Note: the PDK is modified. The flow below ran on IHP SG13G2 with a modified .lib file, in which the cells' delays, pin capacitances and power were randomly rescaled. The results are therefore not those of the original IHP SG13G2. The other PDK files (.lef, .gds, wire RC) are unchanged.

`config.mk`:
```
export PLATFORM = ihp-sg13g2
export DESIGN_NAME = frame_pixel_streamer_flat
export DESIGN_NICKNAME = d
export VERILOG_FILES = /design/src/rtl/frame_pixel_streamer_if.sv /design/src/rtl/frame_pixel_streamer.sv /design/src/flat_wrapper.sv
export SDC_FILE = /design/constraint.sdc
export NUM_CORES = 1
export LEC_CHECK = 0
export BUFFER_PORTS_ARGS = -buffer_cell sg13g2_buf_4
export CAP_MARGIN = 20
export CORE_UTILIZATION = 35
export DETAILED_ROUTE_END_ITERATION = 16
export GPL_TIMING_DRIVEN = 0
export LIB_FILES = /design/modified/sg13g2_stdcell_typ_1p20V_25C.lib
export PLACE_DENSITY = 0.64
export SLEW_MARGIN = 30
export SYNTH_ARGS = -nofsm -noshare
export SYNTH_HDL_FRONTEND = slang
export SYNTH_SLANG_ARGS = --single-unit
```
`constraint.sdc`:
```
create_clock -name clk -period 1.65 [get_ports clk]
set_input_delay 0.165 -clock clk [delete_from_list [all_inputs] [get_ports clk]]
set_output_delay 0.165 -clock clk [all_outputs]
set_load 0.02 [all_outputs]
```
`src/rtl/frame_pixel_streamer_if.sv`:
```
// Frame-memory read port and pixel stream bundle for frame_pixel_streamer.
// The master side is the streamer. The slave side is the memory plus the downstream line buffer.
interface frame_pixel_streamer_if #(
  parameter int DATA_WIDTH = 8,
  parameter int ADDR_WIDTH = 14
);
  logic                  mem_rd_en;
  logic [ADDR_WIDTH-1:0] mem_rd_addr;
  logic [DATA_WIDTH-1:0] mem_rd_data;
  logic                  m_valid;
  logic                  m_ready;
  logic [DATA_WIDTH-1:0] m_data;
  logic                  m_sof;
  logic                  m_eol;
  logic                  m_eof;

  modport master (
    output mem_rd_en, mem_rd_addr, m_valid, m_data, m_sof, m_eol, m_eof,
    input  mem_rd_data, m_ready
  );

  modport slave (
    input  mem_rd_en, mem_rd_addr, m_valid, m_data, m_sof, m_eol, m_eof,
    output mem_rd_data, m_ready
  );
endinterface

```
`src/rtl/frame_pixel_streamer.sv`:
```
// Raster-scan frame reader: credit-limited memory reads feed a 2-entry skid FIFO,
// which drives a valid/ready pixel stream with sof/eol/eof markers.
//
// state | meaning
// IDLE  | waiting for start; outputs quiet
// RUN   | issuing reads and streaming the frame
module frame_pixel_streamer #(
  parameter int DATA_WIDTH = 8,
  parameter int IMG_WIDTH  = 128,
  parameter int IMG_HEIGHT = 128,
  parameter int ADDR_WIDTH = 14
) (
  input  logic clk,
  input  logic rst_n,
  input  logic start,
  input  logic abort,
  output logic busy,
  output logic done,
  frame_pixel_streamer_if.master bus
);

  localparam int CW = (IMG_WIDTH  > 1) ? $clog2(IMG_WIDTH)  : 1;
  localparam int RW = (IMG_HEIGHT > 1) ? $clog2(IMG_HEIGHT) : 1;
  localparam logic [ADDR_WIDTH:0] N_PIX    = (ADDR_WIDTH+1)'(IMG_WIDTH * IMG_HEIGHT);
  localparam logic [CW-1:0]       COL_LAST = CW'(IMG_WIDTH - 1);
  localparam logic [RW-1:0]       ROW_LAST = RW'(IMG_HEIGHT - 1);

  typedef enum logic {IDLE, RUN} state_t;

  state_t                state, state_nxt;
  logic [ADDR_WIDTH:0]   rd_cnt;
  logic                  inflight;
  logic [DATA_WIDTH-1:0] fifo_mem [2];
  logic                  wr_ptr, rd_ptr;
  logic [1:0]            count;
  logic [CW-1:0]         col;
  logic [RW-1:0]         row;

  logic rd_en, done_nxt, start_frame, flush, push, pop, credit, at_eol, at_eof, valid;

  assign valid  = (count != 2'd0);
  assign pop    = valid & bus.m_ready;
  assign flush  = (state == RUN) & abort;
  // Read data arriving in the abort cycle belongs to the cancelled frame.
  assign push   = inflight & (state == RUN) & ~abort;
  assign credit = ({1'b0, count} + {2'b00, inflight}) < (3'd2 + {2'b00, pop});
  assign at_eol = (col == COL_LAST);
  assign at_eof = at_eol & (row == ROW_LAST);

  always_ff @(posedge clk or negedge rst_n) begin
    if (!rst_n) begin
      state <= IDLE;
      done  <= 1'b0;
    end else begin
      state <= state_nxt;
      done  <= done_nxt;
    end
  end

  always_comb begin
    state_nxt   = state;
    rd_en       = 1'b0;
    done_nxt    = 1'b0;
    start_frame = 1'b0;
    case (state)
      IDLE: begin
        if (start && !abort) begin
          state_nxt   = RUN;
          start_frame = 1'b1;
        end
      end
      RUN: begin
        if (abort) begin
          state_nxt = IDLE;
        end else begin
          rd_en = (rd_cnt < N_PIX) && credit;
          if (pop && at_eof) begin
            state_nxt = IDLE;
            done_nxt  = 1'b1;
          end
        end
      end
      default: state_nxt = IDLE;
    endcase
  end

  always_ff @(posedge clk or negedge rst_n) begin
    if (!rst_n) begin
      rd_cnt   <= '0;
      inflight <= 1'b0;
    end else begin
      inflight <= rd_en;
      if (start_frame)
        rd_cnt <= '0;
      else if (rd_en)
        rd_cnt <= rd_cnt + 1'b1;
    end
  end

  always_ff @(posedge clk or negedge rst_n) begin
    if (!rst_n) begin
      fifo_mem[0] <= '0;
      fifo_mem[1] <= '0;
      wr_ptr      <= 1'b0;
      rd_ptr      <= 1'b0;
      count       <= 2'd0;
    end else if (start_frame || flush) begin
      wr_ptr <= 1'b0;
      rd_ptr <= 1'b0;
      count  <= 2'd0;
    end else begin
      if (push) begin
        fifo_mem[wr_ptr] <= bus.mem_rd_data;
        wr_ptr           <= ~wr_ptr;
      end
      if (pop)
        rd_ptr <= ~rd_ptr;
      count <= count + {1'b0, push} - {1'b0, pop};
    end
  end

  always_ff @(posedge clk or negedge rst_n) begin
    if (!rst_n) begin
      col <= '0;
      row <= '0;
    end else if (start_frame || flush) begin
      col <= '0;
      row <= '0;
    end else if (pop) begin
      if (at_eol) begin
        col <= '0;
        row <= at_eof ? '0 : row + 1'b1;
      end else begin
        col <= col + 1'b1;
      end
    end
  end

  assign bus.mem_rd_en   = rd_en;
  assign bus.mem_rd_addr = rd_cnt[ADDR_WIDTH-1:0];
  assign bus.m_valid     = valid;
  assign bus.m_data      = valid ? fifo_mem[rd_ptr] : '0;
  assign bus.m_sof       = valid & (col == '0) & (row == '0);
  assign bus.m_eol       = valid & at_eol;
  assign bus.m_eof       = valid & at_eof;
  assign busy            = (state == RUN);

  a_no_overflow: assert property (@(posedge clk) disable iff (!rst_n) push |-> (count != 2'd2));

endmodule

```
`src/flat_wrapper.sv`:
```
// flat-port wrapper written by rule: the top's interface ports become plain ports
module frame_pixel_streamer_flat 
#(
  parameter int DATA_WIDTH = 8,
  parameter int IMG_WIDTH  = 128,
  parameter int IMG_HEIGHT = 128,
  parameter int ADDR_WIDTH = 14
)
  (clk, rst_n, start, abort, busy, done, bus_mem_rd_en, bus_mem_rd_addr, bus_m_valid, bus_m_data, bus_m_sof, bus_m_eol, bus_m_eof, bus_mem_rd_data, bus_m_ready);
  frame_pixel_streamer_if #(.DATA_WIDTH(DATA_WIDTH), .ADDR_WIDTH(ADDR_WIDTH)) bus_i ();
  input  logic clk;
  input  logic rst_n;
  input  logic start;
  input  logic abort;
  output logic busy;
  output logic done;
  output wire logic [$bits(bus_i.mem_rd_en)-1:0] bus_mem_rd_en;
  output wire logic [$bits(bus_i.mem_rd_addr)-1:0] bus_mem_rd_addr;
  output wire logic [$bits(bus_i.m_valid)-1:0] bus_m_valid;
  output wire logic [$bits(bus_i.m_data)-1:0] bus_m_data;
  output wire logic [$bits(bus_i.m_sof)-1:0] bus_m_sof;
  output wire logic [$bits(bus_i.m_eol)-1:0] bus_m_eol;
  output wire logic [$bits(bus_i.m_eof)-1:0] bus_m_eof;
  input wire logic [$bits(bus_i.mem_rd_data)-1:0] bus_mem_rd_data;
  input wire logic [$bits(bus_i.m_ready)-1:0] bus_m_ready;
  assign bus_mem_rd_en = bus_i.mem_rd_en;
  assign bus_mem_rd_addr = bus_i.mem_rd_addr;
  assign bus_m_valid = bus_i.m_valid;
  assign bus_m_data = bus_i.m_data;
  assign bus_m_sof = bus_i.m_sof;
  assign bus_m_eol = bus_i.m_eol;
  assign bus_m_eof = bus_i.m_eof;
  assign bus_i.mem_rd_data = bus_mem_rd_data;
  assign bus_i.m_ready = bus_m_ready;
  frame_pixel_streamer #(.DATA_WIDTH(DATA_WIDTH), .IMG_WIDTH(IMG_WIDTH), .IMG_HEIGHT(IMG_HEIGHT), .ADDR_WIDTH(ADDR_WIDTH)) u_core (.clk(clk), .rst_n(rst_n), .start(start), .abort(abort), .busy(busy), .done(done), .bus(bus_i));
endmodule
```
`ihp-sg13g2_excerpts/config.mk`:
```
# From ihp-sg13g2/config.mk (excerpt)
# A value set with ?= is a default, which the design's own settings replace.
export DONT_USE_CELLS += \
sg13g2_lgcp_1 \
sg13g2_sighold \
sg13g2_slgcp_1 \
sg13g2_dfrbp_2
export CORE_MARGIN ?= 17.5
export PLACE_DENSITY ?= 0.65
export MIN_ROUTING_LAYER    ?= Metal2
export MAX_ROUTING_LAYER    ?= Metal5
```
`ihp-sg13g2_excerpts/tech.lef`:
```
# From ihp-sg13g2/lef/sg13g2_tech.lef (excerpt)
LAYER Metal1
  TYPE ROUTING ;
  DIRECTION HORIZONTAL ;
  PITCH 0.42 ;
  WIDTH 0.16 ;
END Metal1
LAYER Metal2
  TYPE ROUTING ;
  DIRECTION VERTICAL ;
  PITCH 0.48 ;
  WIDTH 0.20 ;
END Metal2
LAYER Metal3
  TYPE ROUTING ;
  DIRECTION HORIZONTAL ;
  PITCH 0.42 ;
  WIDTH 0.20 ;
END Metal3
LAYER Metal4
  TYPE ROUTING ;
  DIRECTION VERTICAL ;
  PITCH 0.48 ;
  WIDTH 0.20 ;
END Metal4
LAYER Metal5
  TYPE ROUTING ;
  DIRECTION HORIZONTAL ;
  PITCH 0.42 ;
  WIDTH 0.20 ;
END Metal5
# From ihp-sg13g2/lef/sg13g2_stdcell.lef (excerpt)
SITE CoreSite
  CLASS CORE ;
  SIZE 0.48 BY 3.78 ;
END CoreSite
```
`ihp-sg13g2_excerpts/setRC.tcl`:
```
# From ihp-sg13g2/setRC.tcl (excerpt)
# kohm/um and pF/um, for estimates until the routed wires are extracted.
set_layer_rc -layer Metal2 -resistance 2.53519E-03 -capacitance 1.69121E-04
set_layer_rc -layer Metal3 -resistance 1.54329E-03 -capacitance 1.82832E-04
set_layer_rc -layer Metal4 -resistance 6.31424E-04 -capacitance 1.66454E-04
set_layer_rc -layer Metal5 -resistance 6.84051E-04 -capacitance 8.57431E-05
set_wire_rc -signal -resistance 2.07259E-03 -capacitance 1.73072E-04
set_wire_rc -clock -resistance 2.48603E-03 -capacitance 1.44812E-04
```
`ihp-sg13g2_excerpts/modified/cells.lib`:
```
/* modified .lib (not the original values) */
/* An excerpt, not the whole library; the values are the modified ones that the flow read. It holds,
   for a selection of cell families, the type with the most instances after synthesis of run 1. Some
   cells of the worst setup path after synthesis of run 1 are included. Delay tables are given for
   some arcs of that path, cut to the rows and columns near its slews and loads. Where several
   tables fit an arc's edges, the slowest sets its delay; tables that set no delay on this path are
   left out. Further tables are examples, with their first few index points only. Everything else is
   left out. */
/* /design/modified/sg13g2_stdcell_typ_1p20V_25C.lib (modified) */
library (sg13g2_stdcell_typ_1p20V_25C) {
  delay_model : table_lookup;
  capacitive_load_unit (1,pf);
  leakage_power_unit : "1pW";
  time_unit : "1ns";
  voltage_unit : "1V";
  nom_voltage : 1.2;
  power_lut_template (POWER_7x7ds1) {
    variable_1 : input_transition_time;
    variable_2 : total_output_net_capacitance;
  }
  lu_table_template (TIMING_DELAY_7x7ds1) {
    variable_1 : input_net_transition;
    variable_2 : total_output_net_capacitance;
  }
  power_lut_template (passive_POWER_7x1ds1) {
    variable_1 : input_transition_time;
  }
  cell (sg13g2_a21oi_1) {
    area : 9.072;
    cell_leakage_power : 190.032;
    pin (Y) {
      direction : "output";
      function : "!((A1*A2)+B1)";
      max_capacitance : 0.3;
      timing () {
        related_pin : "A1";
        timing_sense : negative_unate;
        timing_type : combinational;
        cell_rise (TIMING_DELAY_7x7ds1) {
          index_1 ("0.0186, 0.0966, 0.174");
          index_2 ("0.001, 0.0234, 0.039");
          values ( \
            "0.0647361, 0.24661, 0.370856", \
            "0.100254, 0.291404, 0.416234", \
            "0.119697, 0.329064, 0.455483" \
          );
        }
      }
    }
    pin (A1) {
      direction : "input";
      capacitance : 0.00301392;
      rise_capacitance : 0.00298592;
      fall_capacitance : 0.00304192;
    }
    pin (A2) {
      direction : "input";
      capacitance : 0.00304949;
      rise_capacitance : 0.00309582;
      fall_capacitance : 0.00300316;
    }
    pin (B1) {
      direction : "input";
      capacitance : 0.00287829;
      rise_capacitance : 0.0029488;
      fall_capacitance : 0.00280779;
    }
  }
  cell (sg13g2_and3_1) {
    area : 12.7008;
    cell_leakage_power : 269.858;
    pin (X) {
      direction : "output";
      function : "(A*B*C)";
      max_capacitance : 0.3;
      timing () {
        related_pin : "B";
        timing_sense : positive_unate;
        timing_type : combinational;
        cell_rise (TIMING_DELAY_7x7ds1) {
          index_1 ("0.174, 0.3294");
          index_2 ("0.0234, 0.039");
          values ( \
            "0.341005, 0.406482", \
            "0.395888, 0.461217" \
          );
        }
      }
    }
    pin (A) {
      direction : "input";
      capacitance : 0.00245965;
      rise_capacitance : 0.00245274;
      fall_capacitance : 0.00246655;
    }
    pin (B) {
      direction : "input";
      capacitance : 0.00243898;
      rise_capacitance : 0.00247983;
      fall_capacitance : 0.00239812;
    }
    pin (C) {
      direction : "input";
      capacitance : 0.00244681;
      rise_capacitance : 0.00249931;
      fall_capacitance : 0.0023943;
    }
  }
  cell (sg13g2_buf_1) {
    area : 7.2576;
    cell_leakage_power : 130.174;
    pin (X) {
      direction : "output";
      function : "A";
      max_capacitance : 0.3;
      timing () {
        related_pin : "A";
        timing_sense : positive_unate;
        timing_type : combinational;
        cell_rise (TIMING_DELAY_7x7ds1) {
          index_1 ("0.0186, 0.0966");
          index_2 ("0.001, 0.0234, 0.039");
          values ( \
            "0.0492039, 0.114162, 0.157302", \
            "0.0821446, 0.147736, 0.190946" \
          );
        }
      }
    }
    pin (A) {
      direction : "input";
      capacitance : 0.0027387;
      rise_capacitance : 0.0027742;
      fall_capacitance : 0.0027032;
    }
  }
  cell (sg13g2_dfrbpq_1) {
    area : 48.9888;
    cell_leakage_power : 602.409;
    pin (Q) {
      direction : "output";
      function : "IQ";
      max_capacitance : 0.3;
      timing () {
        related_pin : "CLK";
        timing_sense : non_unate;
        timing_type : rising_edge;
        cell_rise (TIMING_DELAY_7x7ds1) {
          index_1 ("0.0186, 0.0966");
          index_2 ("0.001, 0.0234, 0.039, 0.0648");
          values ( \
            "0.231342, 0.327903, 0.392011, 0.498378", \
            "0.286947, 0.384359, 0.448638, 0.554476" \
          );
        }
      }
    }
    pin (CLK) {
      direction : "input";
      capacitance : 0.00354519;
      rise_capacitance : 0.00380077;
      fall_capacitance : 0.00324701;
      internal_power () {
        rise_power (passive_POWER_7x1ds1) {
          index_1 ("0.0186, 0.0966");
          values ( \
            "0.00684902, 0.00660951" \
          );
        }
      }
    }
    pin (D) {
      direction : "input";
      capacitance : 0.00181711;
      rise_capacitance : 0.0018042;
      fall_capacitance : 0.00183004;
    }
    pin (RESET_B) {
      direction : "input";
      capacitance : 0.00651092;
      rise_capacitance : 0.00652364;
      fall_capacitance : 0.00650033;
    }
    ff (IQ,IQN) {
      clear : "RESET_B'";
      clocked_on : "CLK";
      next_state : "D";
    }
  }
  cell (sg13g2_inv_1) {
    area : 5.4432;
    cell_leakage_power : 120.336;
    pin (Y) {
      direction : "output";
      function : "!(A)";
      max_capacitance : 0.3;
      timing () {
        related_pin : "A";
        timing_sense : negative_unate;
        timing_type : combinational;
        cell_rise (TIMING_DELAY_7x7ds1) {
          index_1 ("0.0186, 0.0966");
          index_2 ("0.001, 0.0234");
          values ( \
            "0.0232381, 0.0959335", \
            "0.0450117, 0.143938" \
          );
        }
      }
    }
    pin (A) {
      direction : "input";
      capacitance : 0.00387106;
      rise_capacitance : 0.00394092;
      fall_capacitance : 0.00380121;
    }
  }
  cell (sg13g2_mux2_1) {
    area : 18.144;
    cell_leakage_power : 455.727;
    pin (X) {
      direction : "output";
      function : "(!S*A0)+(S*A1)";
      max_capacitance : 0.3;
      timing () {
        related_pin : "S";
        timing_sense : negative_unate;
        timing_type : combinational;
        when : "(A0 * !A1)";
        cell_rise (TIMING_DELAY_7x7ds1) {
          index_1 ("0.0966, 0.174");
          index_2 ("0.001, 0.0234");
          values ( \
            "0.168215, 0.246576", \
            "0.191617, 0.269949" \
          );
        }
      }
      internal_power () {
        related_pin : "S";
        rise_power (POWER_7x7ds1) {
          index_1 ("0.0186, 0.0966, 0.174");
          index_2 ("0.001, 0.0234");
          values ( \
            "0.00571837, 0.00595814", \
            "0.00566082, 0.00588844", \
            "0.00564116, 0.00582418" \
          );
        }
      }
    }
    pin (A0) {
      direction : "input";
      capacitance : 0.00300299;
      rise_capacitance : 0.00304885;
      fall_capacitance : 0.00295713;
    }
    pin (A1) {
      direction : "input";
      capacitance : 0.00311538;
      rise_capacitance : 0.00316105;
      fall_capacitance : 0.00306971;
    }
    pin (S) {
      direction : "input";
      capacitance : 0.00545433;
      rise_capacitance : 0.00550432;
      fall_capacitance : 0.00540435;
    }
  }
  cell (sg13g2_nand2_1) {
    area : 7.2576;
    cell_leakage_power : 77.9958;
    pin (Y) {
      direction : "output";
      function : "!(A*B)";
      max_capacitance : 0.3;
    }
    pin (A) {
      direction : "input";
      capacitance : 0.00331882;
      rise_capacitance : 0.00336679;
      fall_capacitance : 0.00327085;
    }
    pin (B) {
      direction : "input";
      capacitance : 0.00342484;
      rise_capacitance : 0.00356043;
      fall_capacitance : 0.00328923;
    }
  }
  cell (sg13g2_nand2b_1) {
    area : 9.072;
    pin (Y) {
      direction : "output";
      function : "!(!A_N*B)";
      max_capacitance : 0.3;
      timing () {
        related_pin : "B";
        timing_sense : negative_unate;
        timing_type : combinational;
        cell_fall (TIMING_DELAY_7x7ds1) {
          index_1 ("0.174, 0.3294");
          index_2 ("0.001, 0.0234, 0.039");
          values ( \
            "0.0980537, 0.25848, 0.347029", \
            "0.12221, 0.324701, 0.4241" \
          );
        }
      }
    }
    pin (A_N) {
      direction : "input";
      capacitance : 0.00257851;
      rise_capacitance : 0.00261291;
      fall_capacitance : 0.0025441;
    }
    pin (B) {
      direction : "input";
      capacitance : 0.00347918;
      rise_capacitance : 0.00361527;
      fall_capacitance : 0.0033431;
    }
  }
  cell (sg13g2_nand3_1) {
    area : 9.072;
    pin (Y) {
      direction : "output";
      function : "!(A*B*C)";
      max_capacitance : 0.3;
      timing () {
        related_pin : "A";
        timing_sense : negative_unate;
        timing_type : combinational;
        cell_fall (TIMING_DELAY_7x7ds1) {
          index_1 ("0.174, 0.3294, 0.6408");
          index_2 ("0.001, 0.0234");
          values ( \
            "0.111323, 0.328028", \
            "0.14059, 0.404569", \
            "0.183102, 0.522196" \
          );
        }
      }
    }
    pin (A) {
      direction : "input";
      capacitance : 0.00331174;
      rise_capacitance : 0.0033531;
      fall_capacitance : 0.00327037;
    }
    pin (B) {
      direction : "input";
      capacitance : 0.00346091;
      rise_capacitance : 0.00358215;
      fall_capacitance : 0.00333968;
    }
    pin (C) {
      direction : "input";
      capacitance : 0.00342605;
      rise_capacitance : 0.00356529;
      fall_capacitance : 0.0032868;
    }
  }
  cell (sg13g2_nor2_1) {
    area : 7.2576;
    cell_leakage_power : 169.164;
    pin (Y) {
      direction : "output";
      function : "!(A+B)";
      max_capacitance : 0.3;
      timing () {
        related_pin : "B";
        timing_sense : negative_unate;
        timing_type : combinational;
        cell_rise (TIMING_DELAY_7x7ds1) {
          index_1 ("0.0186, 0.0966, 0.174");
          index_2 ("0.001, 0.0234");
          values ( \
            "0.0389881, 0.184672", \
            "0.0641501, 0.223507", \
            "0.0777416, 0.260094" \
          );
        }
      }
      internal_power () {
        related_pin : "B";
        rise_power (POWER_7x7ds1) {
          index_1 ("0.0186, 0.0966");
          index_2 ("0.001, 0.0234");
          values ( \
            "0.00176056, 0.00208986", \
            "0.00169482, 0.00189022" \
          );
        }
      }
    }
    pin (A) {
      direction : "input";
      capacitance : 0.00392248;
      rise_capacitance : 0.00388571;
      fall_capacitance : 0.00395924;
    }
    pin (B) {
      direction : "input";
      capacitance : 0.00376559;
      rise_capacitance : 0.00386067;
      fall_capacitance : 0.00367049;
    }
  }
  cell (sg13g2_o21ai_1) {
    area : 9.072;
    cell_leakage_power : 125.374;
    pin (Y) {
      direction : "output";
      function : "!((A1+A2)*B1)";
      max_capacitance : 0.3;
      timing () {
        related_pin : "A1";
        timing_sense : negative_unate;
        timing_type : combinational;
        cell_rise (TIMING_DELAY_7x7ds1) {
          index_1 ("0.0186, 0.0966, 0.174");
          index_2 ("0.001, 0.0234");
          values ( \
            "0.0795414, 0.266116", \
            "0.113464, 0.304678", \
            "0.135522, 0.33768" \
          );
        }
      }
    }
    pin (A1) {
      direction : "input";
      capacitance : 0.00340527;
      rise_capacitance : 0.00349882;
      fall_capacitance : 0.00331171;
    }
    pin (A2) {
      direction : "input";
      capacitance : 0.00337401;
      rise_capacitance : 0.00356282;
      fall_capacitance : 0.0031852;
    }
    pin (B1) {
      direction : "input";
      capacitance : 0.00324173;
      rise_capacitance : 0.00333262;
      fall_capacitance : 0.00315084;
    }
  }
  cell (sg13g2_or3_1) {
    area : 12.7008;
    cell_leakage_power : 149.965;
    pin (X) {
      direction : "output";
      function : "(A+B+C)";
      max_capacitance : 0.3;
      timing () {
        related_pin : "A";
        timing_sense : positive_unate;
        timing_type : combinational;
        cell_rise (TIMING_DELAY_7x7ds1) {
          index_1 ("0.0186, 0.0966, 0.174");
          index_2 ("0.001, 0.0234, 0.039");
          values ( \
            "0.0781132, 0.159958, 0.212847", \
            "0.127585, 0.209907, 0.262748", \
            "0.161219, 0.244863, 0.297658" \
          );
        }
      }
    }
    pin (A) {
      direction : "input";
      capacitance : 0.00313902;
      rise_capacitance : 0.00315182;
      fall_capacitance : 0.00312623;
    }
    pin (B) {
      direction : "input";
      capacitance : 0.00305843;
      rise_capacitance : 0.0031029;
      fall_capacitance : 0.00301396;
    }
    pin (C) {
      direction : "input";
      capacitance : 0.00290773;
      rise_capacitance : 0.00302426;
      fall_capacitance : 0.0027912;
    }
  }
  cell (sg13g2_xor2_1) {
    area : 14.5152;
    cell_leakage_power : 182.969;
    pin (X) {
      direction : "output";
      function : "(A^B)";
      max_capacitance : 0.3;
      timing () {
        related_pin : "A";
        timing_sense : non_unate;
        timing_type : combinational;
        cell_rise (TIMING_DELAY_7x7ds1) {
          index_1 ("0.0186, 0.0966");
          index_2 ("0.001, 0.0234, 0.039");
          values ( \
            "0.062837, 0.204014, 0.300705", \
            "0.0934534, 0.239431, 0.336437" \
          );
        }
      }
    }
    pin (A) {
      direction : "input";
      capacitance : 0.00706668;
      rise_capacitance : 0.00715079;
      fall_capacitance : 0.00698256;
    }
    pin (B) {
      direction : "input";
      capacitance : 0.0063168;
      rise_capacitance : 0.00641663;
      fall_capacitance : 0.00621697;
    }
  }
}
```
Results with the modified .lib:
[Word-level counts from Yosys, hierarchy flattened]
Index checks and enable logic that the tools add are counted.
Widths: inputs -> output; s select.
Storage, ports and cells
  register bits: 52
  input bits: 13
  output and inout port bits: 29
  logic and storage cells: 87
Operators by class
  add/sub/neg operators: 7
  $lt $le $gt $ge: 5
  equality and inequality tests: 2
  mux-type cells: 31
  bitwise gates (word level): 16
  reduce and logical (&&, ||, !) cells: 15
Operators by type and width (count)
  $mux 7: 7
  $mux 8: 5
  $mux 15: 2
  $bwmux 16: 1
  $add 15x1->15 const B: 1
  $lt 15x15->1 const B: 1
  $add 7x1->7 const B: 2
  $eq 7x7->1 const B: 2
  $logic_not 7->1: 2
  $mux 1: 13
  $reduce_bool 2->1: 5
  $and 1x1->1: 9
  $demux 8 s1: 1
  $not 1->1: 5
  $ge 2x2->1 const B: 2
  $logic_and 1x1->1: 4
  $not 1->2: 2
  $reduce_and 2->1: 2
  $add 2x1->3: 1
  $add 2x1->3 const A: 1
  $lt 3x3->1: 1
  $add 2x1->2: 1
  $lt 2x1->1 const B: 1
  $mux 2: 1
  4 further kinds: 4

[Logic depth before layout (Yosys ltp)]
Gate-level depths: netlist of run 1.
  depth in word-level cells: 9
  mapped depth: 6
  gate-level depth less buffers: 5

[Worst setup path after synthesis of run 1]
No wires, ideal clock.
  path type: register to register
  start: register u_core.state (netlist: u_core.busy)
  end: register u_core.rd_cnt[13]
  arrival time: 1479 ps
  path slack: -6 ps
  cell stages (with the launch flop): 6
  period minus slack after synthesis: 1656 ps
  cell sequence: dfrbpq_1 -> nand2b_1 -> nor2_1 -> and3_1 -> nand3_1 -> mux2_1
Between the ends
  cells in the longest elaborated chain, start to end: 2
Ends and longest elaborated chain
  from (decl): line frame_pixel_streamer.sv:30  | state_t state, state_nxt;
  from (signal assigned): line frame_pixel_streamer.sv:55  | state <= state_nxt;
  $mux 1: line frame_pixel_streamer.sv:65  | case (state)
  via bus_mem_rd_en: line flat_wrapper.sv:17  | output wire logic [$bits(bus_i.mem_rd_en)-1:0] bus_mem_rd_en;
  $reduce_bool 2->1 (no source line)
  to (signal assigned): line frame_pixel_streamer.sv:96  | rd_cnt <= rd_cnt + 1'b1;
  to (decl): line frame_pixel_streamer.sv:31  | logic [ADDR_WIDTH:0] rd_cnt;
The timed path passes the listed nets, and every way through them passes these cells.
A chain may end at the register's enable or synchronous reset.

[Final worst setup path of run 1]
  start: register u_core.rd_cnt[0]
  end: register u_core.rd_cnt[12]
Between the ends
  cells in the longest elaborated chain, start to end: 5
Ends and longest elaborated chain
  $lt 15x15->1: line frame_pixel_streamer.sv:76  | rd_en = (rd_cnt < N_PIX) && credit;
  $logic_and 1x1->1: line frame_pixel_streamer.sv:76
  $mux 1: line frame_pixel_streamer.sv:73  | if (abort) begin
  $mux 1: line frame_pixel_streamer.sv:65
  $reduce_bool 2->1 (no source line)
Several ways; a longest one is shown, not always the timed one. The select of a mux whose other input is x is not followed.

[The excerpt's cells in the synthesized netlist of run 1]
Instances and area
  dfrbpq_1: count 52, area 2547.4 µm²
  nor2_1: count 33, area 239.5 µm²
  buf_1: count 21, area 152.4 µm²
  a21oi_1: count 18, area 163.3 µm²
  mux2_1: count 17, area 308.4 µm²
  nand2_1: count 16, area 116.1 µm²
  xor2_1: count 12, area 174.2 µm²
  nand2b_1: count 12, area 108.9 µm²
  o21ai_1: count 11, area 99.8 µm²
  nand3_1: count 9, area 81.6 µm²
  or3_1: count 7, area 88.9 µm²
  inv_1: count 7, area 38.1 µm²
  and3_1: count 3, area 38.1 µm²
  types not in the excerpt (12): count 44, area 509.8 µm²
  all cells: count 262, area 4666.6 µm²

[Slew, load and delay along the worst setup path after synthesis of run 1]
No wires, ideal clock.
Launch
  path type: register to register
  clock arrival at the launching flip-flop: 0.0000 ns
Arc by arc
  dfrbpq_1: timing arc CLK->Q, edges rise->rise, input transition 0.0000 ns, fanout 5, load capacitance 0.0338 pF, arc delay 0.3570 ns, arrival at the output 0.3570 ns
  nand2b_1: timing arc B->Y, edges rise->fall, input transition 0.2140 ns, fanout 3, load capacitance 0.0104 pF, arc delay 0.1764 ns, arrival at the output 0.5334 ns
  nor2_1: timing arc B->Y, edges fall->rise, input transition 0.1230 ns, fanout 6, load capacitance 0.0204 pF, arc delay 0.2134 ns, arrival at the output 0.7468 ns
  and3_1: timing arc B->X, edges rise->rise, input transition 0.2103 ns, fanout 4, load capacitance 0.0314 pF, arc delay 0.3876 ns, arrival at the output 1.1344 ns
  nand3_1: timing arc A->Y, edges rise->fall, input transition 0.2114 ns, fanout 1, load capacitance 0.0054 pF, arc delay 0.1632 ns, arrival at the output 1.2976 ns
  mux2_1: timing arc S->X, edges fall->rise, input transition 0.1296 ns, fanout 1, load capacitance 0.0018 pF, arc delay 0.1810 ns, arrival at the output 1.4786 ns
End of the path
  arrival time: 1.4786 ns
  data required time: 1.4723 ns
  path slack: -0.0063 ns

Results with the modified .lib:
==> metrics.txt, run 1 <==
# TYPE chip_impl_metric gauge
chip_impl_metric{name="fin_hold_ws",unit="ns"} 0.149
chip_impl_metric{name="flow.area_growth_from_synthesis",unit="%"} 25.0
chip_impl_info{name="outcome",value="completed"} 1
chip_impl_metric{name="p_seq_share",unit="%"} 60.4
chip_impl_metric{name="grt_usage",unit="%"} 5.39
chip_impl_info{name="regToRegEndpoint",value="u_core.rd_cnt[12]"} 1
chip_impl_info{name="worstSetupPathType",value="register to register"} 1
chip_impl_metric{name="peakVddDrop",unit="mV"} 4.61
chip_impl_metric{name="htree_levels",unit=""} 3
chip_impl_metric{name="reg2reg_slack",unit="ns"} 0.1
chip_impl_metric{name="part_of_the_yosys_area_used_for_sequential_elements",unit="%"} 54.6
chip_impl_metric{name="via_count",unit=""} 2093
chip_impl_info{name="hold_path.class",value="input port to register"} 1
chip_impl_metric{name="min_period",unit="ns"} 1.55
chip_impl_metric{name="drv_fanout",unit=""} 0
chip_impl_metric{name="p_sw",unit="uW"} 504
chip_impl_info{name="cts_tree",value="done"} 1
chip_impl_metric{name="worst-endpoint-arrival",unit="ns"} 1.60
chip_impl_metric{name="worst_slack_placed",unit="ns"} -0.174
chip_impl_metric{name="antenna_found_initial",unit=""} 0
chip_impl_metric{name="clk_latency",unit="ns"} 0.24
chip_impl_metric{name="vertical_die_dimension",unit="um"} 150
chip_impl_metric{name="drtIter0Drc",unit=""} 110
chip_impl_metric{name="numClockSinks",unit=""} 52
chip_impl_metric{name="syn_inst",unit=""} 262
chip_impl_info{name="endpoint_kind",value="register"} 1
chip_impl_metric{name="drive_gt1_share",unit="%"} 26.4
chip_impl_metric{name="sequential_cell_area",unit="sq um"} 2580
chip_impl_metric{name="path_clk_slew",unit="ns"} 0.06
chip_impl_metric{name="wirelength",unit="um"} 8530
chip_impl_metric{name="syn_area",unit="sq um"} 4670
chip_impl_metric{name="grt_start_max_net_pins",unit=""} 9
chip_impl_metric{name="die_area",unit="sq um"} 22600
chip_impl_info{name="min-delay-start",value="bus_mem_rd_data[6]"} 1
chip_impl_metric{name="globalRoute.totalOverflow",unit=""} 0
chip_impl_metric{name="finalCritPeriodShare",unit="%"} 94.1
chip_impl_metric{name="max_slew_margin",unit="%"} 87.8
chip_impl_metric{name="worstHoldPathCells",unit=""} 2
chip_impl_metric{name="syn_nets",unit=""} 275
chip_impl_metric{name="power_frac_clock",unit="%"} 26.8
chip_impl_metric{name="top_level_ports",unit=""} 42
chip_impl_info{name="most-common-layout-cells",value="sg13g2_buf_1, sg13g2_buf_4, sg13g2_dfrbpq_1, sg13g2_nor2_1, sg13g2_dfrbpq_2"} 1
chip_impl_metric{name="avgRoutedWirePerCell",unit="um"} 23.7
chip_impl_metric{name="diodes",unit=""} 0
chip_impl_metric{name="synth_warnings",unit=""} 1
chip_impl_metric{name="synth.avg_cell_area",unit="sq um"} 17.8
chip_impl_metric{name="drv_cap",unit=""} 0
chip_impl_info{name="worst_r2r_startpoint",value="u_core.rd_cnt[0]"} 1
chip_impl_metric{name="via_per_inst",unit=""} 5.81
chip_impl_metric{name="hpwl",unit="um"} 6160
chip_impl_metric{name="yosys_register_bits",unit=""} 52
chip_impl_metric{name="p_leak",unit="nW"} 485
chip_impl_metric{name="power.share.combinational",unit="%"} 12.9
chip_impl_metric{name="grt_pass1_wl",unit="um"} 13800
chip_impl_info{name="rsz0062_at_grt",value="yes"} 1
chip_impl_metric{name="cts-buffers-inserted",unit=""} 9
chip_impl_metric{name="timing_max_transition_violations_final",unit=""} 0
chip_impl_metric{name="first_global_vias",unit=""} 2111
chip_impl_metric{name="fin_worst_skew",unit="ns"} 0.00480
chip_impl_metric{name="nWellTaps",unit=""} 0
chip_impl_metric{name="total_power_after_layout",unit="mW"} 2.01
chip_impl_metric{name="netSwitchingFraction",unit="%"} 25.1
chip_impl_metric{name="internal-power",unit="mW"} 1.50
chip_impl_metric{name="max_slew.worst_pin.slew",unit="ns"} 0.306
chip_impl_info{name="cts.root.buffer_cell",value="sg13g2_buf_4"} 1
chip_impl_metric{name="multiInputGateArea",unit="sq um"} 1960
chip_impl_metric{name="tns",unit="ns"} 0
chip_impl_metric{name="dpl_cell_area",unit="sq um"} 5370
chip_impl_metric{name="depth_of_the_worst_register_to_register_path",unit=""} 6
chip_impl_metric{name="power_density",unit="nW/um^2"} 344
chip_impl_info{name="cp_launch_type",value="register"} 1
chip_impl_metric{name="placeableCoreArea",unit="sq um"} 13100
chip_impl_metric{name="floorplan.rows",unit=""} 30
chip_impl_metric{name="drt-pass1-iter-count",unit=""} 4
chip_impl_metric{name="die_width",unit="um"} 150
chip_impl_metric{name="worst-endpoint-required",unit="ns"} 1.69
chip_impl_metric{name="yosysUniqueCellTypes",unit=""} 25
chip_impl_metric{name="detail_route.drc_violations",unit=""} 0
chip_impl_metric{name="cts.hold.buffers_added",unit=""} 0
chip_impl_metric{name="cts_buffer_depth",unit=""} 2
chip_impl_metric{name="portBuffers",unit=""} 41
chip_impl_metric{name="timing.final.hold_violations",unit=""} 0
chip_impl_info{name="ys_dominant_reg_cell",value="sg13g2_dfrbpq_1"} 1
chip_impl_metric{name="final_cell_area",unit="sq um"} 5830
chip_impl_metric{name="starting_utilization_of_the_core_area",unit="%"} 35.7
chip_impl_metric{name="number_of_endpoints_failing_setup_at_the_final_stage",unit=""} 0
chip_impl_metric{name="layout.nets",unit=""} 371
chip_impl_metric{name="timing.fmax",unit="MHz"} 644
chip_impl_metric{name="setup_slack",unit="ns"} 0.0972
chip_impl_metric{name="fillerInstances",unit=""} 794
chip_impl_metric{name="critical_path_peak_fanout",unit=""} 5
chip_impl_metric{name="final_weighted_congestion_of_routability_driven_global_placement",unit=""} 0.502
chip_impl_metric{name="drt.antenna.violating_nets",unit=""} 0
chip_impl_info{name="hold_path_end",value="u_core.fifo_mem[14]"} 1
==> cells in the mapped netlist, types with 4 or more instances <==
cell type        number  area share, %
sg13g2_a21oi_1       18            3.5
sg13g2_nand4_1       10            2.3
sg13g2_inv_1          7           0.82
sg13g2_nor4_1         6            1.4
sg13g2_nand2b_1      12            2.3
sg13g2_nand3_1        9            1.7
sg13g2_mux2_1        17            6.6
sg13g2_nor3_1         4           0.78
sg13g2_dfrbpq_1      52             55
sg13g2_or3_1          7            1.9
sg13g2_nor2_1        33            5.1
sg13g2_o21ai_1       11            2.1
sg13g2_nand2_1       16            2.5
sg13g2_xnor2_1        9            2.8
sg13g2_xor2_1        12            3.7
sg13g2_buf_1         21            3.3
==> final cells by class <==
cell class / instances / area share, %
flip-flops and latches: 52 / 44.3
inverters: 7 / 0.653
multi-input cells: 181 / 33.5
clock buffers: 9 / 2.24
repair buffers: 85 / 16.1
clock inverters: 4 / 0.373
plain buffers: 22 / 2.83
==> logic make-up after synthesis <==
kind of cell / Yosys count / share of synthesized area (%)
AO/OA/AOI/OAI: 30 / 5.91
buffers and inverters: 29 / 4.28
flip-flops: 52 / 54.6
XOR/XNOR: 21 / 6.53
AND/OR/NAND/NOR: 113 / 22.1
multiplexers: 17 / 6.61
==> state kept, by name (all words and copies together), names as in the netlist <==
signal and count:
u_core.fifo_mem 16, u_core.rd_cnt 15, u_core.col 7, u_core.row 7, u_core.count 2, u_core.busy 1, u_core.done 1, u_core.inflight 1
u_core.rd_ptr 1, u_core.wr_ptr 1
==> critical path, cell delays in order (launching register included) <==
cell,delay (ns)
sg13g2_dfrbpq_2,0.33
sg13g2_nand4_1,0.23
sg13g2_nor4_1,0.21
sg13g2_nand4_1,0.19
sg13g2_buf_2,0.13
sg13g2_or3_1,0.16
sg13g2_a21oi_1,0.11
==> metrics by stage <==
| step | utilization (%) | instances |
|---|---|---|
| after floorplan | - | 262 |
| after global placement | 40.3 | 303 |
| after detailed placement | 41.1 | 318 |
| after CTS | 43.5 | 348 |
| after global routing | 44.7 | 360 |
| final | 44.7 | 360 |
==> power by group through the flow <==
stage	Clock, mW	Combinational [mW]	Sequential [mW]
final	0.538	0.258	1.21
after global routing	0.602	0.288	1.22
after CTS	0.555	0.258	1.21
after detailed placement	0	0.252	1.23
after global placement	0	0.235	1.22
after floorplan	0	0.135	1.21
==> worst max-delay path by stage <==
stage,start,to,slack [ns]
floorplan,u_core.busy,u_core.rd_cnt[12],0.03
global placement,u_core.rd_cnt[3],u_core.rd_cnt[12],-0.15
detailed placement,u_core.busy,u_core.rd_ptr,-0.17
CTS,u_core.col[3],bus_m_eof,0.008
global route,u_core.rd_cnt[8],u_core.rd_cnt[12],-0.006
finish,u_core.rd_cnt[0],u_core.rd_cnt[12],0.1
==> what timing repair did <==
action                     CTS  global route
setup buffers               17            12
resized for setup            8            25
pin swaps                    8             9
setup endpoints to repair   32            27
==> routing by layer <==
layer   wire length, um  GRT usage (%)  share of wire [%]
Metal2             4810           14.4                 56
Metal3             3510           7.94                 41
Metal4              210              0                2.5
Metal5                0              0                  0
(Power assumes the default switching activity.)
==> run 2: changes to the inputs <==
--- a/config.mk
+++ b/config.mk
@@ -12,6 +12,7 @@
 export GPL_TIMING_DRIVEN = 0
 export LIB_FILES = /design/modified/sg13g2_stdcell_typ_1p20V_25C.lib
 export PLACE_DENSITY = 0.64
+export REMOVE_ABC_BUFFERS = 1
 export SLEW_MARGIN = 30
 export SYNTH_ARGS = -nofsm -noshare
 export SYNTH_HDL_FRONTEND = slang
Results with the modified .lib:
==> run 2 against run 1 <==
Cell count shrank 3.3%; clock-buffer cell count stayed put; setup slack got worse by 0.014 ns; die area stayed put; clock skew increased by 0.0019 ns; maximum frequency is 0.89% lower; non-clock buffer count down 12; global-route usage fell by 0.13 points; worst hold slack lost 0.0066 ns; sequential share of layout area increased by 0.33 points; sequential power hardly changed; register-to-register slack hardly changed; critical endpoint unchanged.
==> metrics.txt, run 2 (synthesized netlist as in run 1, its figures left out) <==
# TYPE chip_impl_metric gauge
chip_impl_info{name="outcome",value="completed"} 1
chip_impl_metric{name="drv_fanout",unit=""} 0
chip_impl_metric{name="nWellTaps",unit=""} 0
chip_impl_metric{name="diodes",unit=""} 0
chip_impl_metric{name="timing.final.hold_violations",unit=""} 0
chip_impl_metric{name="fillerInstances",unit=""} 796
chip_impl_metric{name="setup_slack",unit="ns"} 0.0832
chip_impl_info{name="most-common-layout-cells",value="sg13g2_buf_4, sg13g2_buf_1, sg13g2_dfrbpq_1, sg13g2_nor2_1, sg13g2_a21oi_1"} 1
chip_impl_info{name="cts.root.buffer_cell",value="sg13g2_buf_4"} 1
chip_impl_metric{name="internal-power",unit="mW"} 1.50
chip_impl_metric{name="power.share.combinational",unit="%"} 12.2
chip_impl_info{name="worst_r2r_startpoint",value="u_core.rd_cnt[0]"} 1
chip_impl_metric{name="grt_pass1_wl",unit="um"} 13500
chip_impl_metric{name="drv_cap",unit=""} 0
chip_impl_info{name="startpoint",value="u_core.rd_cnt[0]"} 1
chip_impl_metric{name="wl_metal2",unit="um"} 4630
chip_impl_metric{name="p_seq_share",unit="%"} 60.5
chip_impl_metric{name="htree_levels",unit=""} 3
chip_impl_metric{name="drt-pass1-iter-count",unit=""} 4
chip_impl_metric{name="p_sw",unit="uW"} 511
chip_impl_metric{name="clk_latency",unit="ns"} 0.25
chip_impl_metric{name="via_count",unit=""} 1997
chip_impl_metric{name="min_period",unit="ns"} 1.57
chip_impl_metric{name="peakVddDrop",unit="mV"} 3.42
chip_impl_metric{name="power_frac_clock",unit="%"} 27.3
chip_impl_metric{name="hpwl",unit="um"} 6080
chip_impl_info{name="reg.largest.list",value="u_core.fifo_mem (16), u_core.rd_cnt (15)"} 1
chip_impl_metric{name="timing_max_transition_violations_final",unit=""} 0
chip_impl_info{name="registers.top_by_ff_count",value="u_core.fifo_mem"} 1
chip_impl_metric{name="detail_route.drc_violations",unit=""} 0
chip_impl_info{name="cts_tree",value="done"} 1
chip_impl_metric{name="numClockSinks",unit=""} 52
chip_impl_metric{name="die_width",unit="um"} 150
chip_impl_metric{name="sequential_cell_area",unit="sq um"} 2580
chip_impl_metric{name="multiInputGateArea",unit="sq um"} 1970
chip_impl_metric{name="placeableCoreArea",unit="sq um"} 13100
chip_impl_metric{name="flow.area_growth_from_synthesis",unit="%"} 23.7
chip_impl_metric{name="reg2reg_slack",unit="ns"} 0.08
chip_impl_info{name="regToRegEndpoint",value="u_core.rd_cnt[12]"} 1
chip_impl_metric{name="largest_reg_flops",unit=""} 16
chip_impl_metric{name="timing.fmax",unit="MHz"} 638
chip_impl_metric{name="avgRoutedWirePerCell",unit="um"} 24.2
chip_impl_metric{name="fin_hold_ws",unit="ns"} 0.142
chip_impl_metric{name="worst-endpoint-arrival",unit="ns"} 1.62
chip_impl_metric{name="routed-wl-metal3",unit="um"} 3710
chip_impl_metric{name="worst_slack_placed",unit="ns"} -0.448
chip_impl_info{name="endpoint_kind",value="register"} 1
chip_impl_metric{name="final_weighted_congestion_of_routability_driven_global_placement",unit=""} 0.505
chip_impl_info{name="worstSetupPathType",value="register to register"} 1
chip_impl_metric{name="wirelength",unit="um"} 8420
chip_impl_metric{name="globalRoute.totalOverflow",unit=""} 0
chip_impl_info{name="route.top_layer_used",value="Metal4"} 1
chip_impl_metric{name="netSwitchingFraction",unit="%"} 25.5
chip_impl_metric{name="depth_of_the_worst_register_to_register_path",unit=""} 7
chip_impl_metric{name="worst-endpoint-required",unit="ns"} 1.70
chip_impl_metric{name="starting_utilization_of_the_core_area",unit="%"} 35.7
chip_impl_metric{name="worstHoldPathCells",unit=""} 2
chip_impl_info{name="hold_path.class",value="input port to register"} 1
chip_impl_metric{name="cts-buffers-inserted",unit=""} 9
chip_impl_metric{name="drtIter0Drc",unit=""} 100
chip_impl_info{name="cp_launch_type",value="register"} 1
chip_impl_metric{name="drive_gt1_share",unit="%"} 27.0
chip_impl_metric{name="p_leak",unit="nW"} 489
chip_impl_metric{name="first_global_vias",unit=""} 2123
chip_impl_metric{name="top_level_ports",unit=""} 42
chip_impl_metric{name="vertical_die_dimension",unit="um"} 150
chip_impl_metric{name="drt.antenna.violating_nets",unit=""} 0
chip_impl_metric{name="critical_path_peak_fanout",unit=""} 5
chip_impl_metric{name="die_area",unit="sq um"} 22600
chip_impl_metric{name="dpl_cell_area",unit="sq um"} 5230
chip_impl_metric{name="portBuffers",unit=""} 41
chip_impl_metric{name="finalCritPeriodShare",unit="%"} 95.0
chip_impl_metric{name="metal4_length",unit="um"} 80
chip_impl_metric{name="fin_worst_skew",unit="ns"} 0.00673
chip_impl_metric{name="number_of_endpoints_failing_setup_at_the_final_stage",unit=""} 0
chip_impl_metric{name="grt_start_max_net_pins",unit=""} 9
chip_impl_metric{name="max_slew.worst_pin.slew",unit="ns"} 0.318
chip_impl_info{name="commonest_non_fill_non_tap_cell_in_the_layout",value="sg13g2_buf_4"} 1
chip_impl_metric{name="floorplan.rows",unit=""} 30
chip_impl_metric{name="final_cell_area",unit="sq um"} 5770
chip_impl_metric{name="via_per_inst",unit=""} 5.74
chip_impl_metric{name="power_density",unit="nW/um^2"} 348
chip_impl_metric{name="grt_usage",unit="%"} 5.26
chip_impl_metric{name="path_clk_slew",unit="ns"} 0.06
chip_impl_metric{name="antenna_found_initial",unit=""} 0
chip_impl_info{name="cp-endpoint",value="u_core.rd_cnt[12]"} 1
chip_impl_metric{name="cts_buffer_depth",unit=""} 2
chip_impl_metric{name="max_slew_margin",unit="%"} 87.3
chip_impl_metric{name="layout.nets",unit=""} 359
run 2: changes by cell type in the layout (fill, tap and decap cells not counted):
cell             change
sg13g2_nor4_1        -1
sg13g2_nor4_2        +1
sg13g2_nand2b_1      -1
sg13g2_buf_4         +3
sg13g2_buf_2         -3
sg13g2_dfrbpq_2      -4
sg13g2_a21o_1        -1
sg13g2_a21o_2        +1
sg13g2_buf_1        -12
sg13g2_nand2b_2      +1
sg13g2_dfrbpq_1      +4
run 2: critical path: stages, from the launching register on:
cell             delay (ns)
sg13g2_dfrbpq_2        0.34
sg13g2_nand4_1         0.21
sg13g2_buf_1           0.13
sg13g2_nor4_2          0.13
sg13g2_nand4_1         0.17
sg13g2_buf_2           0.13
sg13g2_or3_1           0.16
sg13g2_a21oi_1         0.10
run 2: cell type report:
type	instances	share of cell area, %
Clock inverter	4	0.377
Multi-Input combinational cell	181	34.2
Clock buffer	9	2.26
Sequential cell	52	44.6
Inverter	7	0.660
Timing Repair Buffer	95	17.9
run 2: through the flow:
step,total power [mW],cells,TNS [ns],util [%]
floorplan,1.33,240,-5.47,-
global placement,1.44,281,-23.05,39.0
detailed placement,1.46,299,-9.55,40.0
CTS,2.01,332,0,42.8
global route,2.11,348,-0.0250,44.2
finish,2.01,348,0,44.2
run 2: worst min-delay path by stage:
stage / start / to / slack, ns
after floorplan: rst_n / u_core.busy / 0.31
after global placement: bus_mem_rd_data[2] / u_core.fifo_mem[10] / 0.40
after detailed placement: bus_mem_rd_data[0] / u_core.fifo_mem[8] / 0.40
after CTS: bus_mem_rd_data[6] / u_core.fifo_mem[14] / 0.13
after global routing: bus_mem_rd_data[0] / u_core.fifo_mem[8] / 0.11
final: bus_mem_rd_data[0] / u_core.fifo_mem[8] / 0.14
run 2: per-layer routing:
metal   track usage (%)  up-vias
Metal1                -     1091
Metal2             13.2      890
Metal3             8.35       16
Metal4                0        0
Metal5                0        -
run 2: power by group through the flow:
stage	sequential (mW)	clock [mW]	combinational, mW
global placement	1.23	0	0.215
floorplan	1.23	0	0.104
global route	1.22	0.613	0.270
finish	1.21	0.549	0.244
CTS	1.21	0.560	0.241
detailed placement	1.23	0	0.235
run 2: timing repair:
item / CTS / global route
gates resized for setup: 11 / 21
pin swaps: 12 / 8
setup buffers: 20 / 16
setup endpoints to repair: 45 / 27
hold buffers: 0 / 0
==> run 3: changes to the inputs <==
--- a/config.mk
+++ b/config.mk
@@ -11,8 +11,9 @@
 export DETAILED_ROUTE_END_ITERATION = 16
 export GPL_TIMING_DRIVEN = 0
 export LIB_FILES = /design/modified/sg13g2_stdcell_typ_1p20V_25C.lib
-export PLACE_DENSITY = 0.64
+export PLACE_DENSITY = 0.62
 export REMOVE_ABC_BUFFERS = 1
+export SETUP_SLACK_MARGIN = 0.02
 export SLEW_MARGIN = 30
 export SYNTH_ARGS = -nofsm -noshare
 export SYNTH_HDL_FRONTEND = slang
==> constraint.sdc (replaced) <==
create_clock -name clk -period 2 [get_ports clk]
set_input_delay 0.2 -clock clk [delete_from_list [all_inputs] [get_ports clk]]
set_output_delay 0.2 -clock clk [all_outputs]
set_load 0.02 [all_outputs]
Results with the modified .lib:
==> run 3 against run 2 <==
Critical path depth is 4 lower; utilization is 2.5 points lower; clock skew is 0.0029 ns lower; worst hold slack better by 0.039 ns; sequential power is 18% lower; first-iteration DRC count is 33% lower; sequential share of layout area is 2.1 points higher; critical endpoint is now u_core.fifo_mem[1].
==> metrics.txt, run 3 (synthesized netlist as in run 1, its figures left out) <==
# TYPE chip_impl_metric gauge
chip_impl_info{name="outcome",value="completed"} 1
chip_impl_info{name="hold_path_end",value="u_core.fifo_mem[4]"} 1
chip_impl_metric{name="min_period",unit="ns"} 1.94
chip_impl_metric{name="power_density",unit="nW/um^2"} 299
chip_impl_metric{name="drive_gt1_share",unit="%"} 17.4
chip_impl_metric{name="critical_path_buf_inv_count",unit=""} 0
chip_impl_metric{name="timing.final.hold_violations",unit=""} 0
chip_impl_metric{name="die_width",unit="um"} 150
chip_impl_metric{name="drv_fanout",unit=""} 0
chip_impl_info{name="rsz0062_at_grt",value="yes"} 1
chip_impl_metric{name="cpPeakStageDelay",unit="ns"} 0.65
chip_impl_metric{name="drt-pass1-iter-count",unit=""} 4
chip_impl_info{name="most-common-layout-cells",value="sg13g2_buf_4, sg13g2_dfrbpq_1, sg13g2_nor2_1, sg13g2_buf_1, sg13g2_a21oi_1"} 1
chip_impl_metric{name="vertical_die_dimension",unit="um"} 150
chip_impl_metric{name="path_clk_slew",unit="ns"} 0.05
chip_impl_metric{name="htree_levels",unit=""} 3
chip_impl_info{name="critical_path.top_delay_family",value="simple AND/OR/NAND/NOR gates"} 1
chip_impl_metric{name="top_level_ports",unit=""} 42
chip_impl_metric{name="wirelength",unit="um"} 7830
chip_impl_info{name="timing.critical_path.slowest_stage_cell",value="sg13g2_nor2_1"} 1
chip_impl_metric{name="critical_path_peak_fanout",unit=""} 8
chip_impl_metric{name="final_weighted_congestion_of_routability_driven_global_placement",unit=""} 0.507
chip_impl_metric{name="detail_route.drc_violations",unit=""} 0
chip_impl_metric{name="internal-power",unit="mW"} 1.22
chip_impl_metric{name="starting_utilization_of_the_core_area",unit="%"} 35.7
chip_impl_metric{name="drtIter0Drc",unit=""} 67
chip_impl_metric{name="fin_worst_skew",unit="ns"} 0.00378
chip_impl_metric{name="grt_start_max_net_pins",unit=""} 9
chip_impl_metric{name="flow.area_growth_from_synthesis",unit="%"} 16.7
chip_impl_metric{name="dpl_cell_area",unit="sq um"} 5220
chip_impl_metric{name="sequential_cell_area",unit="sq um"} 2550
chip_impl_metric{name="worst-endpoint-required",unit="ns"} 2.07
chip_impl_metric{name="max_slew_margin",unit="%"} 74.6
chip_impl_metric{name="routed-wl-metal3",unit="um"} 3500
chip_impl_metric{name="globalRoute.totalOverflow",unit=""} 0
chip_impl_info{name="cts.root.buffer_cell",value="sg13g2_buf_4"} 1
chip_impl_metric{name="peakVddDrop",unit="mV"} 2.36
chip_impl_info{name="cp_launch_type",value="register"} 1
chip_impl_metric{name="power_frac_clock",unit="%"} 27.2
chip_impl_metric{name="fillerInstances",unit=""} 834
chip_impl_metric{name="max_slew.worst_pin.slew",unit="ns"} 0.636
chip_impl_metric{name="antenna_found_initial",unit=""} 0
chip_impl_metric{name="drt.antenna.violating_nets",unit=""} 0
chip_impl_metric{name="floorplan.rows",unit=""} 30
chip_impl_metric{name="placeableCoreArea",unit="sq um"} 13100
chip_impl_metric{name="p_seq_share",unit="%"} 61.1
chip_impl_metric{name="p_leak",unit="nW"} 498
chip_impl_metric{name="final_cell_area",unit="sq um"} 5450
chip_impl_metric{name="cts-buffers-inserted",unit=""} 9
chip_impl_info{name="endpoint_kind",value="register"} 1
chip_impl_metric{name="power.share.combinational",unit="%"} 11.7
chip_impl_metric{name="worst-endpoint-arrival",unit="ns"} 2.01
chip_impl_info{name="min-delay-start",value="bus_mem_rd_data[4]"} 1
chip_impl_metric{name="timing_max_transition_violations_final",unit=""} 0
chip_impl_metric{name="clk_latency",unit="ns"} 0.24
chip_impl_metric{name="netSwitchingFraction",unit="%"} 25.0
chip_impl_metric{name="numClockSinks",unit=""} 52
chip_impl_info{name="reg.largest.list",value="u_core.fifo_mem (16), u_core.rd_cnt (15)"} 1
chip_impl_metric{name="cts_buffer_depth",unit=""} 2
chip_impl_metric{name="depth_of_the_worst_register_to_register_path",unit=""} 3
chip_impl_info{name="worst_r2r_startpoint",value="u_core.busy"} 1
chip_impl_info{name="regToRegEndpoint",value="u_core.fifo_mem[1]"} 1
chip_impl_metric{name="nWellTaps",unit=""} 0
chip_impl_metric{name="first_global_vias",unit=""} 2039
chip_impl_metric{name="layout.nets",unit=""} 328
chip_impl_metric{name="multiInputGateArea",unit="sq um"} 1930
chip_impl_info{name="worstSetupPathType",value="register to register"} 1
chip_impl_metric{name="via_per_inst",unit=""} 5.97
chip_impl_info{name="registers.top_by_ff_count",value="u_core.fifo_mem"} 1
chip_impl_metric{name="wl_metal2",unit="um"} 4300
chip_impl_metric{name="number_of_endpoints_failing_setup_at_the_final_stage",unit=""} 0
chip_impl_metric{name="timing.fmax",unit="MHz"} 515
chip_impl_metric{name="die_area",unit="sq um"} 22600
chip_impl_metric{name="finalCritPeriodShare",unit="%"} 97.0
chip_impl_metric{name="reg2reg_slack",unit="ns"} 0.06
chip_impl_metric{name="final_core_util",unit="%"} 41.7
chip_impl_metric{name="hpwl",unit="um"} 5980
chip_impl_metric{name="via_count",unit=""} 1892
chip_impl_metric{name="largest_reg_flops",unit=""} 16
chip_impl_metric{name="metal4_length",unit="um"} 24
chip_impl_metric{name="avgRoutedWirePerCell",unit="um"} 24.7
chip_impl_metric{name="p_sw",unit="uW"} 407
chip_impl_metric{name="grt_pass1_wl",unit="um"} 12800
chip_impl_metric{name="worstHoldPathCells",unit=""} 2
chip_impl_info{name="startpoint",value="u_core.busy"} 1
chip_impl_info{name="cts_tree",value="done"} 1
chip_impl_info{name="cell_by_cell_listing_of_the_critical_path",value="nand3b_1 -> nor2_1 -> mux2_1"} 1
chip_impl_metric{name="portBuffers",unit=""} 41
chip_impl_metric{name="drv_cap",unit=""} 0
chip_impl_metric{name="diodes",unit=""} 0
chip_impl_info{name="hold_path.class",value="input port to register"} 1
chip_impl_metric{name="fin_hold_ws",unit="ns"} 0.181
chip_impl_metric{name="grt_usage",unit="%"} 5.00
run 3: power by group through the flow:
stage	clock network (mW)	logic (mW)	registers [mW]
global placement	0	0.178	1.01
floorplan	0	0.0859	1.01
detailed placement	0	0.193	1.01
CTS	0.458	0.194	0.997
global route	0.496	0.213	1.00
finish	0.444	0.191	0.996
run 3: per-layer routing:
metal	part of all wire, %	global-route usage, %
Metal4	0.31	0
Metal3	45	8.14
Metal5	0	0
Metal2	55	12.3
run 3: repair_timing:
action	4_1_cts	5_1_grt
resized for setup	0	1
setup buffers	4	2
pin swaps	2	1
hold buffers	0	0
setup endpoints to repair	6	20
run 3: worst register-to-register path: cells and delay by family (launching register included):
| kind | cells | stage delay (ns) |
|---|---|---|
| mux | 1 | 0.32 |
| simple gates | 2 | 1.08 |
| flops | 1 | 0.37 |
run 3: how the worst max path moves through the flow:
stage                                    end  slack, ns  depth (start not counted)
after floorplan              u_core.count[1]       0.06                          3
after global placement       u_core.count[1]      -0.51                          3
after detailed placement    u_core.rd_cnt[5]      -0.04                          5
after CTS                 u_core.fifo_mem[1]       0.03                          3
after global routing      u_core.fifo_mem[9]      -0.06                          3
final                     u_core.fifo_mem[1]       0.06                          3
run 3: metrics by stage:
stage | instances | TNS (ns) | setup WS (ns) | power (mW)
after global routing | 317 | -0.807 | -0.0630 | 1.71
after CTS | 315 | 0 | 0.0257 | 1.65
final | 317 | 0 | 0.0600 | 1.63
after global placement | 281 | -8.31 | -0.506 | 1.19
after detailed placement | 298 | -0.0871 | -0.0419 | 1.20
after floorplan | 240 | 0 | 0.0647 | 1.10
run 3: area by class of cell:
class / count / share of cell area [%]
flip-flops and latches: 52 / 46.8
multi-input cells: 181 / 35.4
repair buffers: 64 / 14.3
clock buffers: 9 / 2.40
inverters: 7 / 0.700
clock inverters: 4 / 0.400
